`src/rtl/regfile_wr_sched_if.sv`:
```
`default_nettype none
// -----------------------------------------------------------------------------
// regfile_wr_sched_if : writeback request bus + register-file write port | rev 1.0
// -----------------------------------------------------------------------------
interface regfile_wr_sched_if #(
  parameter int DATA_W  = 32,
  parameter int ADDR_W  = 5,
  parameter int NUM_REQ = 3
);
  logic [NUM_REQ-1:0]        req_valid;
  logic [NUM_REQ*ADDR_W-1:0] req_addr;
  logic [NUM_REQ*DATA_W-1:0] req_data;
  logic [NUM_REQ-1:0]        req_ready;
  logic                      wr_en;
  logic [ADDR_W-1:0]         result_addr;
  logic [DATA_W-1:0]         din;
  logic                      init_done;
  logic                      busy;

  modport master (
    output req_valid, req_addr, req_data,
    input  req_ready, wr_en, result_addr, din, init_done, busy
  );

  modport slave (
    input  req_valid, req_addr, req_data,
    output req_ready, wr_en, result_addr, din, init_done, busy
  );
endinterface

`default_nettype wire

```
`src/rtl/regfile_wr_sched.sv`:
```
`default_nettype none
// -----------------------------------------------------------------------------
// regfile_wr_sched : round-robin register-file write-port scheduler      | rev 1.0
// Optional post-reset zero sweep of registers 1..2**ADDR_W-1: REGFILE_INIT_EN
// -----------------------------------------------------------------------------
module regfile_wr_sched #(
  parameter int DATA_W  = 32,
  parameter int ADDR_W  = 5,
  parameter int NUM_REQ = 3
) (
  input  wire logic         clk,
  input  wire logic         rst,
  regfile_wr_sched_if.slave bus
);

  localparam int               PTR_W    = (NUM_REQ > 1) ? $clog2(NUM_REQ) : 1;
  localparam logic [PTR_W-1:0] LAST_REQ = PTR_W'(NUM_REQ - 1);

  logic [PTR_W-1:0]  rr_ptr;
  logic [PTR_W-1:0]  win;
  logic              found;
  logic [ADDR_W-1:0] win_addr;
  logic [DATA_W-1:0] win_data;
  logic [PTR_W-1:0]  next_ptr;
  logic              arb_active;

`ifdef REGFILE_INIT_EN
  typedef enum logic [0:0] {
    ST_INIT = 1'b0,
    ST_ARB  = 1'b1
  } state_t;

  state_t            state;
  logic [ADDR_W-1:0] cnt;

  assign arb_active    = (state == ST_ARB);
  assign bus.init_done = (state == ST_ARB);
`else
  assign arb_active    = 1'b1;
  assign bus.init_done = 1'b1;
`endif

  // Two passes give the first valid at or above rr_ptr, then wrap to the bottom.
  always_comb begin
    found    = 1'b0;
    win      = '0;
    win_addr = '0;
    win_data = '0;
    for (int i = 0; i < NUM_REQ; i++) begin
      if (!found && bus.req_valid[i] && (i >= int'(rr_ptr))) begin
        found    = 1'b1;
        win      = PTR_W'(i);
        win_addr = bus.req_addr[i*ADDR_W +: ADDR_W];
        win_data = bus.req_data[i*DATA_W +: DATA_W];
      end
    end
    for (int i = 0; i < NUM_REQ; i++) begin
      if (!found && bus.req_valid[i] && (i < int'(rr_ptr))) begin
        found    = 1'b1;
        win      = PTR_W'(i);
        win_addr = bus.req_addr[i*ADDR_W +: ADDR_W];
        win_data = bus.req_data[i*DATA_W +: DATA_W];
      end
    end
  end

  assign next_ptr = (win == LAST_REQ) ? '0 : win + 1'b1;

  // Reset gates ready so no grant is ever visible while reset is held.
  assign bus.req_ready = (found && arb_active && rst) ? (NUM_REQ'(1) << win) : '0;
  assign bus.busy      = bus.wr_en;

  always_ff @(posedge clk or negedge rst) begin
    if (!rst) begin
      bus.wr_en       <= 1'b0;
      bus.result_addr <= '0;
      bus.din         <= '0;
      rr_ptr          <= '0;
`ifdef REGFILE_INIT_EN
      state           <= ST_INIT;
      cnt             <= ADDR_W'(1);
`endif
    end else begin
`ifdef REGFILE_INIT_EN
      case (state)
        ST_INIT: begin
          bus.wr_en       <= 1'b1;
          bus.result_addr <= cnt;
          bus.din         <= '0;
          if (cnt == '1) begin
            state <= ST_ARB;
          end else begin
            cnt <= cnt + 1'b1;
          end
        end
        default: begin
          bus.wr_en <= found && (win_addr != '0);
          if (found) begin
            bus.result_addr <= win_addr;
            bus.din         <= win_data;
            rr_ptr          <= next_ptr;
          end
        end
      endcase
`else
      // Address-0 transfers are accepted and loaded, but never enabled.
      bus.wr_en <= found && (win_addr != '0);
      if (found) begin
        bus.result_addr <= win_addr;
        bus.din         <= win_data;
        rr_ptr          <= next_ptr;
      end
`endif
    end
  end

endmodule

`default_nettype wire

```
`src/flat_wrapper.sv`:
```
// flat-port wrapper written by rule: the top's interface ports become plain ports
module regfile_wr_sched_flat 
#(
  parameter int DATA_W  = 32,
  parameter int ADDR_W  = 5,
  parameter int NUM_REQ = 3
)
  (clk, rst, bus_req_valid, bus_req_addr, bus_req_data, bus_req_ready, bus_wr_en, bus_result_addr, bus_din, bus_init_done, bus_busy);
  regfile_wr_sched_if #(.DATA_W(DATA_W), .ADDR_W(ADDR_W), .NUM_REQ(NUM_REQ)) bus_i ();
  input  wire logic clk;
  input  wire logic rst;
  input wire logic [$bits(bus_i.req_valid)-1:0] bus_req_valid;
  input wire logic [$bits(bus_i.req_addr)-1:0] bus_req_addr;
  input wire logic [$bits(bus_i.req_data)-1:0] bus_req_data;
  output wire logic [$bits(bus_i.req_ready)-1:0] bus_req_ready;
  output wire logic [$bits(bus_i.wr_en)-1:0] bus_wr_en;
  output wire logic [$bits(bus_i.result_addr)-1:0] bus_result_addr;
  output wire logic [$bits(bus_i.din)-1:0] bus_din;
  output wire logic [$bits(bus_i.init_done)-1:0] bus_init_done;
  output wire logic [$bits(bus_i.busy)-1:0] bus_busy;
  assign bus_i.req_valid = bus_req_valid;
  assign bus_i.req_addr = bus_req_addr;
  assign bus_i.req_data = bus_req_data;
  assign bus_req_ready = bus_i.req_ready;
  assign bus_wr_en = bus_i.wr_en;
  assign bus_result_addr = bus_i.result_addr;
  assign bus_din = bus_i.din;
  assign bus_init_done = bus_i.init_done;
  assign bus_busy = bus_i.busy;
  regfile_wr_sched #(.DATA_W(DATA_W), .ADDR_W(ADDR_W), .NUM_REQ(NUM_REQ)) u_core (.clk(clk), .rst(rst), .bus(bus_i));
endmodule
```
`config.mk`:
```
export PLATFORM = asap7
export DESIGN_NAME = regfile_wr_sched_flat
export DESIGN_NICKNAME = d
export VERILOG_FILES = /design/src/rtl/regfile_wr_sched_if.sv /design/src/rtl/regfile_wr_sched.sv /design/src/flat_wrapper.sv
export SDC_FILE = /design/constraint.sdc
export NUM_CORES = 1
export LEC_CHECK = 0
export ABC_CLOCK_PERIOD_IN_PS = 404
export BUFFER_PORTS_ARGS = -buffer_cell BUFx3_ASAP7_75t_R
export CAP_MARGIN = 25
export CORE_ASPECT_RATIO = 0.6
export CORE_MARGIN = 1
export CORE_UTILIZATION = 46
export CORNER = TC
export CTS_BUF_LIST = BUFx4_ASAP7_75t_R BUFx8_ASAP7_75t_R BUFx16f_ASAP7_75t_R
export DETAILED_ROUTE_END_ITERATION = 12
export PLACE_DENSITY_LB_ADDON = 0.05
export REMOVE_ABC_BUFFERS = 1
export SYNTH_ARGS = -nofsm -noshare
export SYNTH_HDL_FRONTEND = slang
export SYNTH_SLANG_ARGS = --single-unit
```
`constraint.sdc`:
```
# times in ps, capacitances in fF
create_clock -name clk -period 404 [get_ports clk]
set_input_delay 121.2 -clock clk [delete_from_list [all_inputs] [get_ports clk]]
set_output_delay 121.2 -clock clk [all_outputs]
set_load 1 [all_outputs]
```
==> results.ini, run 1 <==
[hold_path]
hold_end = u_core.bus.result_addr[1]
hold_path_class = flip-flop to flip-flop
holdPathStages = 1
hold_start = u_core.bus.result_addr[1]

[clocking]
htree_num_levels = 2
root_buffer = BUFx4
cts_tree = done
cts-resized-gates = 0
clk_pin_slew_ps = 23
cts-buffers-inserted = 5
cts_buffer_depth = 2
clk_latency_ps = 56
cts_num_sinks = 40

[floorplan]
top_level_ports = 159
die_h_um = 8.835
die_area_um2 = 118.3
start_util = 0.4680
coreArea_um2 = 76.55
num_rows = 25
die_x_um = 13.39

[sta]
finalSetupTns_ps = 0
max_slew.worst_pin.slew_ps = 142.1
slew-limit-headroom = 0.5559
finalSetupViolCount = 0
period_share = 0.9749
skew_ps = 3.178
rsz0062_at_grt = no
period_minus_slack_ps = 393.9
max_freq_mhz = 2539
hold_viol_final = 0
slew_violations = 0

[synthesis]
yosysTopAreaCell = DFFASRHQNx1
synth-seq-cells = 40
syn_inst = 257
ys_seq_area_frac = 0.4233
synth_top_area_share = 0.4233
synth_most_common_cell = INVx1
syn_area_um2 = 35.82
ys.flop_type = DFFASRHQNx1
synth_area_leaders = DFFASRHQNx1, OA22x2, AO32x1, AO21x1, INVx1
synthTopCellsByCount = INVx1, DFFASRHQNx1, AO21x1, AO32x1, OA22x2
syn_area_per_cell_um2 = 0.1394
async_reset_ff_frac = 1.000
yosys.cell_types.count = 27
yosysWarnings = 1

[route]
wire_per_inst_um = 2.168
viasPerCell = 7.341
drt-total-wl_um = 1082
m3WireLength_um = 444
via_count = 3663
drcViolationCount = 0
wl_m4_um = 177
drt-initial-drc-count = 81
wl_m2_um = 393
drt_pass1_iterations = 4
antenna_left = 0

[worst_setup_path]
slowest_delay_ps = 37
rr_worst_depth = 6
r2r-start = u_core.rr_ptr[1]
worst_path_dominant_cell_family = simple AND/OR/NAND/NOR gates
cp-end-kind = output port
cpMostUsedCell = BUFx3
slowest_stage = OA211x2
critPathBufInv = 2
path_class = input pin to output port
required_ps = 283
worstPathArrival_ps = 273
worstReg2RegEnd = u_core.bus.busy
rrSetupSlack_ps = 72
cp_cell_sequence = BUFx3, NOR2x1, OR3x1, OA211x2, AND2x2, BUFx3
startpoint_type = input pin
cp_max_fo = 8

[finish]
finalNetCount = 564
area_delta_synth_final_pct = 47.66
drive_above_1_share = 0.5122
finalInstanceArea_um2 = 52.90
antenna_cells = 0

[placement]
gp_congestion = 0.5593
placed_area_um2 = 51.47
io_buffers = 157
dp_hpwl_um = 811.9

[pwr]
leakage_nw = 40.06
power.total_uw = 360.4
power.density_mw_per_mm2 = 6814
vdd_drop_max_mv = 1.873

[grt]
grt_start_max_net_pins = 38
first_global_vias = 3317
grt_pass1_wl_um = 1642
overflow = 0
grt_usage = 0.1100

[run]
maxCapViolCount = 0

[run_status]
outcome = complete, no violations

layout make-up:
cell class	count	area (um^2)
clock buffers	7	0.8602
clock inverters	1	0.07290
fillers	448	23.65
inverters	42	1.866
multi-input cells	147	16.61
flip-flops and latches	40	15.16
well taps	50	1.458
tie cells	41	1.793
repair buffers	171	15.08
worst max-delay path by stage:
stage	end	start	cells past startpoint
after floorplan	bus_req_ready[0]	bus_req_valid[1]	4
after global placement	bus_req_ready[0]	bus_req_valid[2]	6
after detailed placement	u_core.bus.busy	bus_req_valid[2]	7
after CTS	bus_req_ready[1]	u_core.rr_ptr[0]	5
after global routing	bus_req_ready[0]	bus_req_valid[2]	6
final	bus_req_ready[0]	bus_req_valid[2]	6
kinds of logic after synthesis:
family | count (synthesis) | share of synthesized area
AOI/OAI and AO/OA | 120 | 0.3919
buffers and inverters | 69 | 0.1119
DFF | 40 | 0.4233
other | 1 | 0.001221
and+or+nand+nor | 27 | 0.07163
what timing repair did:
item                       in CTS  in global routing
setup buffers                   0                  5
setup endpoints to repair       0                  2
hold buffers                    0                  0
cells in the final DEF (no fill, tap or decap), types with 2 or more instances in the layout:
cell and count:
BUFx3 169, INVx1 41, TIEHIx1 41, DFFASRHQNx1 40, AO21x1 37, AO32x1 32, OA22x2 32, NAND2x1 7
OA211x2 6, AND2x2 5, BUFx4 5, OR3x1 4, AND3x1 4, AO222x2 3, AOI21x1 3, OAI21x1 3
INVx3 2, NAND3x1 2, OR4x1 2, BUFx8 2, BUFx6f 2
layer usage:
metal | global-route usage | vias to the layer above | part of all wire
M1 | - | 1290 | -
M2 | 0.2604 | 1884 | 0.36
M3 | 0.1895 | 412 | 0.41
M4 | 0.05373 | 77 | 0.16
M5 | 0.03874 | 0 | 0.062
M6 | 0 | 0 | 0
M7 | 0 | - | 0
power by group:
part / switching, mW / internal, mW
sequential: 0.00629 / 0.120
combinational: 0.0666 / 0.0879
clock: 0.0396 / 0.0399
sequential cells by signal, summed over array words and instances, names as in the netlist:
| name | count |
|---|---|
| u_core.rr_ptr | 2 |
| u_core.bus.busy | 1 |
| u_core.bus.din | 32 |
| u_core.bus.result_addr | 5 |
metrics by stage:
stage	utilization	std cells	hold slack, ps	setup slack, ps
floorplan	-	270	54.85	10.33
finish	0.6910	499	56.26	10.14
CTS	0.6846	494	56.52	4.831
detailed placement	0.6724	486	57.26	10.77
global placement	0.6724	486	56.79	15.77
global route	0.6910	499	57.77	7.346
Note: power is estimated with default switching activity, not from simulation.
==> run 2, diff against run 1 <==
CORE_UTILIZATION = 30   (was 46)
==> run 2 against run 1 <==
Critical path depth did not move. Critical path type unchanged. Power down 3.5%. Sequential power hardly changed.
==> results.ini, run 2 (synthesized netlist as in run 1, its figures left out) <==
[run_status]
outcome = complete, no violations

[clocking]
cts_buffer_depth = 2
clk_pin_slew_ps = 24
cts-resized-gates = 0
clk_latency_ps = 56
cts-buffers-inserted = 5
htree_num_levels = 2
cts_num_sinks = 40
cts_tree = done
root_buffer = BUFx4
holdBufCountCts = 0

[route]
antenna_left = 0
wire_per_inst_um = 2.209
wl_m4_um = 155
wl_m2_um = 480
drt-total-wl_um = 1129
viasPerCell = 6.904
m3WireLength_um = 430
via_count = 3528
drt_pass1_iterations = 4
drt-initial-drc-count = 82
highest_layer = M5
drcViolationCount = 0

[finish]
drive_above_1_share = 0.5122
finalNetCount = 564
regMostFlops = u_core.bus.din
final_common_cell = BUFx3
top_regs = u_core.bus.din: 32 flops, u_core.bus.result_addr: 5 flops, u_core.rr_ptr: 2 flops
fillers = 621
area_delta_synth_final_pct = 47.94
largest_reg_flops = 32
final_core_util = 0.4510
antenna_cells = 0
most-common-layout-cells = BUFx3, INVx1, TIEHIx1

[sta]
period_minus_slack_ps = 384.4
worst_slack_ps = 19.60
max_slew.worst_pin.slew_ps = 137.8
rsz0062_at_grt = no
period_share = 0.9515
max_freq_mhz = 2601
hold_viol_final = 0
slew_violations = 0
slew-limit-headroom = 0.5693
finalSetupTns_ps = 0
skew_ps = 2.663
finalSetupViolCount = 0
hold_ws_ps = 52.97

[pwr]
power.total_uw = 347.6
power.density_mw_per_mm2 = 6560
leakage_nw = 39.63
vdd_drop_max_mv = 1.463

[floorplan]
num_rows = 31
die_x_um = 16.11
top_level_ports = 159
start_util = 0.3048
coreArea_um2 = 117.5
die_area_um2 = 168.5
die_h_um = 10.46

[hold_path]
hold_path_class = input pin to asynchronous set/reset pin

[worst_setup_path]
r2r-start = u_core.rr_ptr[1]
worstPathArrival_ps = 263
startpoint_type = input pin
cp-end-kind = output port
path_class = input pin to output port
required_ps = 283
cp_max_fo = 6
cp-startpoint = bus_req_valid[2]

[placement]
gp_congestion = 0.5592
place_worst_setup_slack_ps = 17.88
io_buffers = 157
dp_hpwl_um = 832.2

[grt]
grt_usage = 0.08211
first_global_vias = 3386
grt_pass1_wl_um = 1749
overflow = 0
grt_start_max_net_pins = 38

[run]
maxCapViolCount = 0

[run 2: final timing paths]
kind / end / slack (ps) / cells past startpoint
worst max-delay path: bus_req_ready[0] / 20 / 6
worst min-delay path: u_core.bus.din[27] / 53 / 1
worst max register to register: u_core.bus.busy / 81 / 6
worst min register to register: u_core.bus.result_addr[1] / 57 / 1
max in group asynchronous: u_core.bus.din[16] / 286 / 2
min in group clk: u_core.bus.result_addr[1] / 57 / 1
[run 2: where the power goes]
group          switching (mW)  internal (mW)
combinational          0.0658         0.0875
sequential            0.00637          0.120
clock                  0.0394         0.0284
[run 2: repair_timing]
item / CTS / global route
endpoints found under the setup margin: 0 / 2
setup buffers: 0 / 4
endpoints found under the hold margin: 0 / 0
[run 2: layout make-up]
| class | instances | area (um^2) | area share |
|---|---|---|---|
| multi-input cells | 147 | 16.61 | 0.3133 |
| tie cells | 41 | 1.793 | 0.03384 |
| well taps | 62 | 1.808 | 0.03411 |
| flip-flops and latches | 40 | 15.16 | 0.2861 |
| repair buffers | 171 | 15.02 | 0.2834 |
| clock inverters | 2 | 0.1312 | 0.002476 |
| clock buffers | 6 | 0.6124 | 0.01155 |
| inverters | 42 | 1.866 | 0.03521 |
[run 2: critical path, stage by stage]
cell and delay [ps]:
BUFx3 19, NOR2x1 16, OR3x1 29, OA211x2 37
AND2x2 22, BUFx3 18
[run 2: layer usage]
metal  vias up  global-route usage
M7           -                   0
M6           0                   0
M5           0             0.02816
M4          74             0.04638
M3         306              0.1304
M2        1858              0.2024
M1        1290                   -
[run 2: per-stage QoR]
step	instances	area, um^2
2_1_floorplan	270	35.43
3_3_place_gp	499	51.85
3_5_place_dp	499	51.85
4_1_cts	507	52.59
5_1_grt	511	53.00
6_report	511	53.00
==> run 3, diff against run 2 <==
RECOVER_POWER = 50   (was default)
==> run 3 against run 2 <==
Design area is 0.66% lower. Fmax is 0.74% lower. Wire length hardly changed. Clock skew hardly changed. Cell count stayed put. Die area stayed put. Critical endpoint unchanged.
==> results.ini, run 3 (synthesized netlist as in run 1, its figures left out) <==
[sta]
finalSetupTns_ps = 0
period_share = 0.9586
max_slew.worst_pin.slew_ps = 137.7
rsz0062_at_grt = no
worst_slack_ps = 16.74
period_minus_slack_ps = 387.3
finalSetupViolCount = 0
hold_ws_ps = 57.11
hold_viol_final = 0
slew-limit-headroom = 0.5696
slew_violations = 0
max_freq_mhz = 2582
skew_ps = 2.666

[pwr]
seq_power_share = 0.368
clockPowerShare = 0.197
internal-power_uw = 232.5
combPwrFrac = 0.435
switching_power_uw = 111.2
switching_share = 0.3236
leakage_nw = 38.76
power.density_mw_per_mm2 = 6530
vdd_drop_max_mv = 1.435

[grt]
first_global_vias = 3386
grt_pass1_wl_um = 1749
grt_usage = 0.08211
overflow = 0
grt_start_max_net_pins = 38

[placement]
dp_hpwl_um = 832.2
gp_congestion = 0.5592
place_worst_setup_slack_ps = 17.88
io_buffers = 157

[floorplan]
die_h_um = 10.46
top_level_ports = 159
num_rows = 31
die_area_um2 = 168.5
start_util = 0.3048
coreArea_um2 = 117.5
die_x_um = 16.11

[run]
maxCapViolCount = 0

[clocking]
post-cts-setup-buffers = 0
cts_tree = done
clk_latency_ps = 56
htree_num_levels = 2
cts_buffer_depth = 2
cts-resized-gates = 0
root_buffer = BUFx4
clk_pin_slew_ps = 24
holdBufCountCts = 0
cts-buffers-inserted = 5
cts_num_sinks = 40

[worst_setup_path]
worstReg2RegEnd = u_core.bus.busy
rrSetupSlack_ps = 81
cp_max_fo = 9
rr_worst_depth = 6
r2r-start = u_core.rr_ptr[1]
cp-end-kind = output port
startpoint_type = input pin
worstPathArrival_ps = 266
required_ps = 283
path_class = input pin to output port

[finish]
finalNetCount = 564
area_delta_synth_final_pct = 46.97
drive_above_1_share = 0.5122
largest_reg_flops = 32
antenna_cells = 0
most-common-layout-cells = BUFx3, INVx1, TIEHIx1
final_common_cell = BUFx3
top_regs = u_core.bus.din: 32 flops, u_core.bus.result_addr: 5 flops, u_core.rr_ptr: 2 flops
regMostFlops = u_core.bus.din

[route]
wl_m2_um = 481
wl_m4_um = 153
viasPerCell = 6.863
antenna_left = 0
via_count = 3507
drt_pass1_iterations = 3
drt-total-wl_um = 1130
drcViolationCount = 0
wire_per_inst_um = 2.211
m3WireLength_um = 435
drt-initial-drc-count = 94

[run_status]
outcome = complete, no violations

[hold_path]
hold_path_class = input pin to asynchronous set/reset pin

==> run 3: cell count changes in the layout (fill, tap and decap cells not counted) <==
cell	change
BUFx3	-24
BUFx2	+24
==> run 3: layer usage <==
layer	share of wire	up-vias	GRT usage
M6	0	0	0
M1	-	1290	-
M3	0.38	294	0.1304
M2	0.43	1849	0.2024
M4	0.14	74	0.04638
M7	0	-	0
M5	0.054	0	0.02816
==> run 3: worst max-delay path by stage <==
stage,from,endpoint,cells after the start
6_report,bus_req_valid[0],bus_req_ready[0],5
3_5_place_dp,bus_req_valid[2],u_core.bus.busy,7
5_1_grt,bus_req_valid[2],bus_req_ready[0],6
3_3_place_gp,bus_req_valid[2],bus_req_ready[0],6
4_1_cts,u_core.rr_ptr[0],bus_req_ready[1],5
2_1_floorplan,bus_req_valid[1],bus_req_ready[0],4
==> run 3: worst max-delay path, cell delays in order <==
cell and delay (ps):
BUFx2 22, BUFx2 34, OA211x2 47, AND2x2 22, BUFx3 18
==> run 3: through the flow <==
step	total power [mW]	util	instance area, um^2	cells
after floorplan	0.2068	-	35.43	270
after global placement	0.2803	0.4412	51.85	499
after detailed placement	0.2806	0.4412	51.85	499
after CTS	0.3482	0.4475	52.59	507
after global routing	0.3591	0.4480	52.65	511
final	0.3438	0.4480	52.65	511
==> run 3: cell type report <==
class	instances	area [um^2]
multi-input combinational	147	16.61
tap	62	1.808
clock inverter	2	0.1312
timing repair buffer	171	14.67
sequential	40	15.16
fill	633	64.87
inverter	42	1.866
tie	41	1.793
clock buffer	6	0.6124
==> run 3: power by group through the flow <==
stage               Clock, mW  Sequential, mW  Combinational (mW)
floorplan                   0           0.130              0.0770
global placement            0           0.131               0.150
detailed placement          0           0.131               0.150
CTS                    0.0698           0.128               0.150
global route           0.0737           0.127               0.158
finish                 0.0677           0.126               0.150
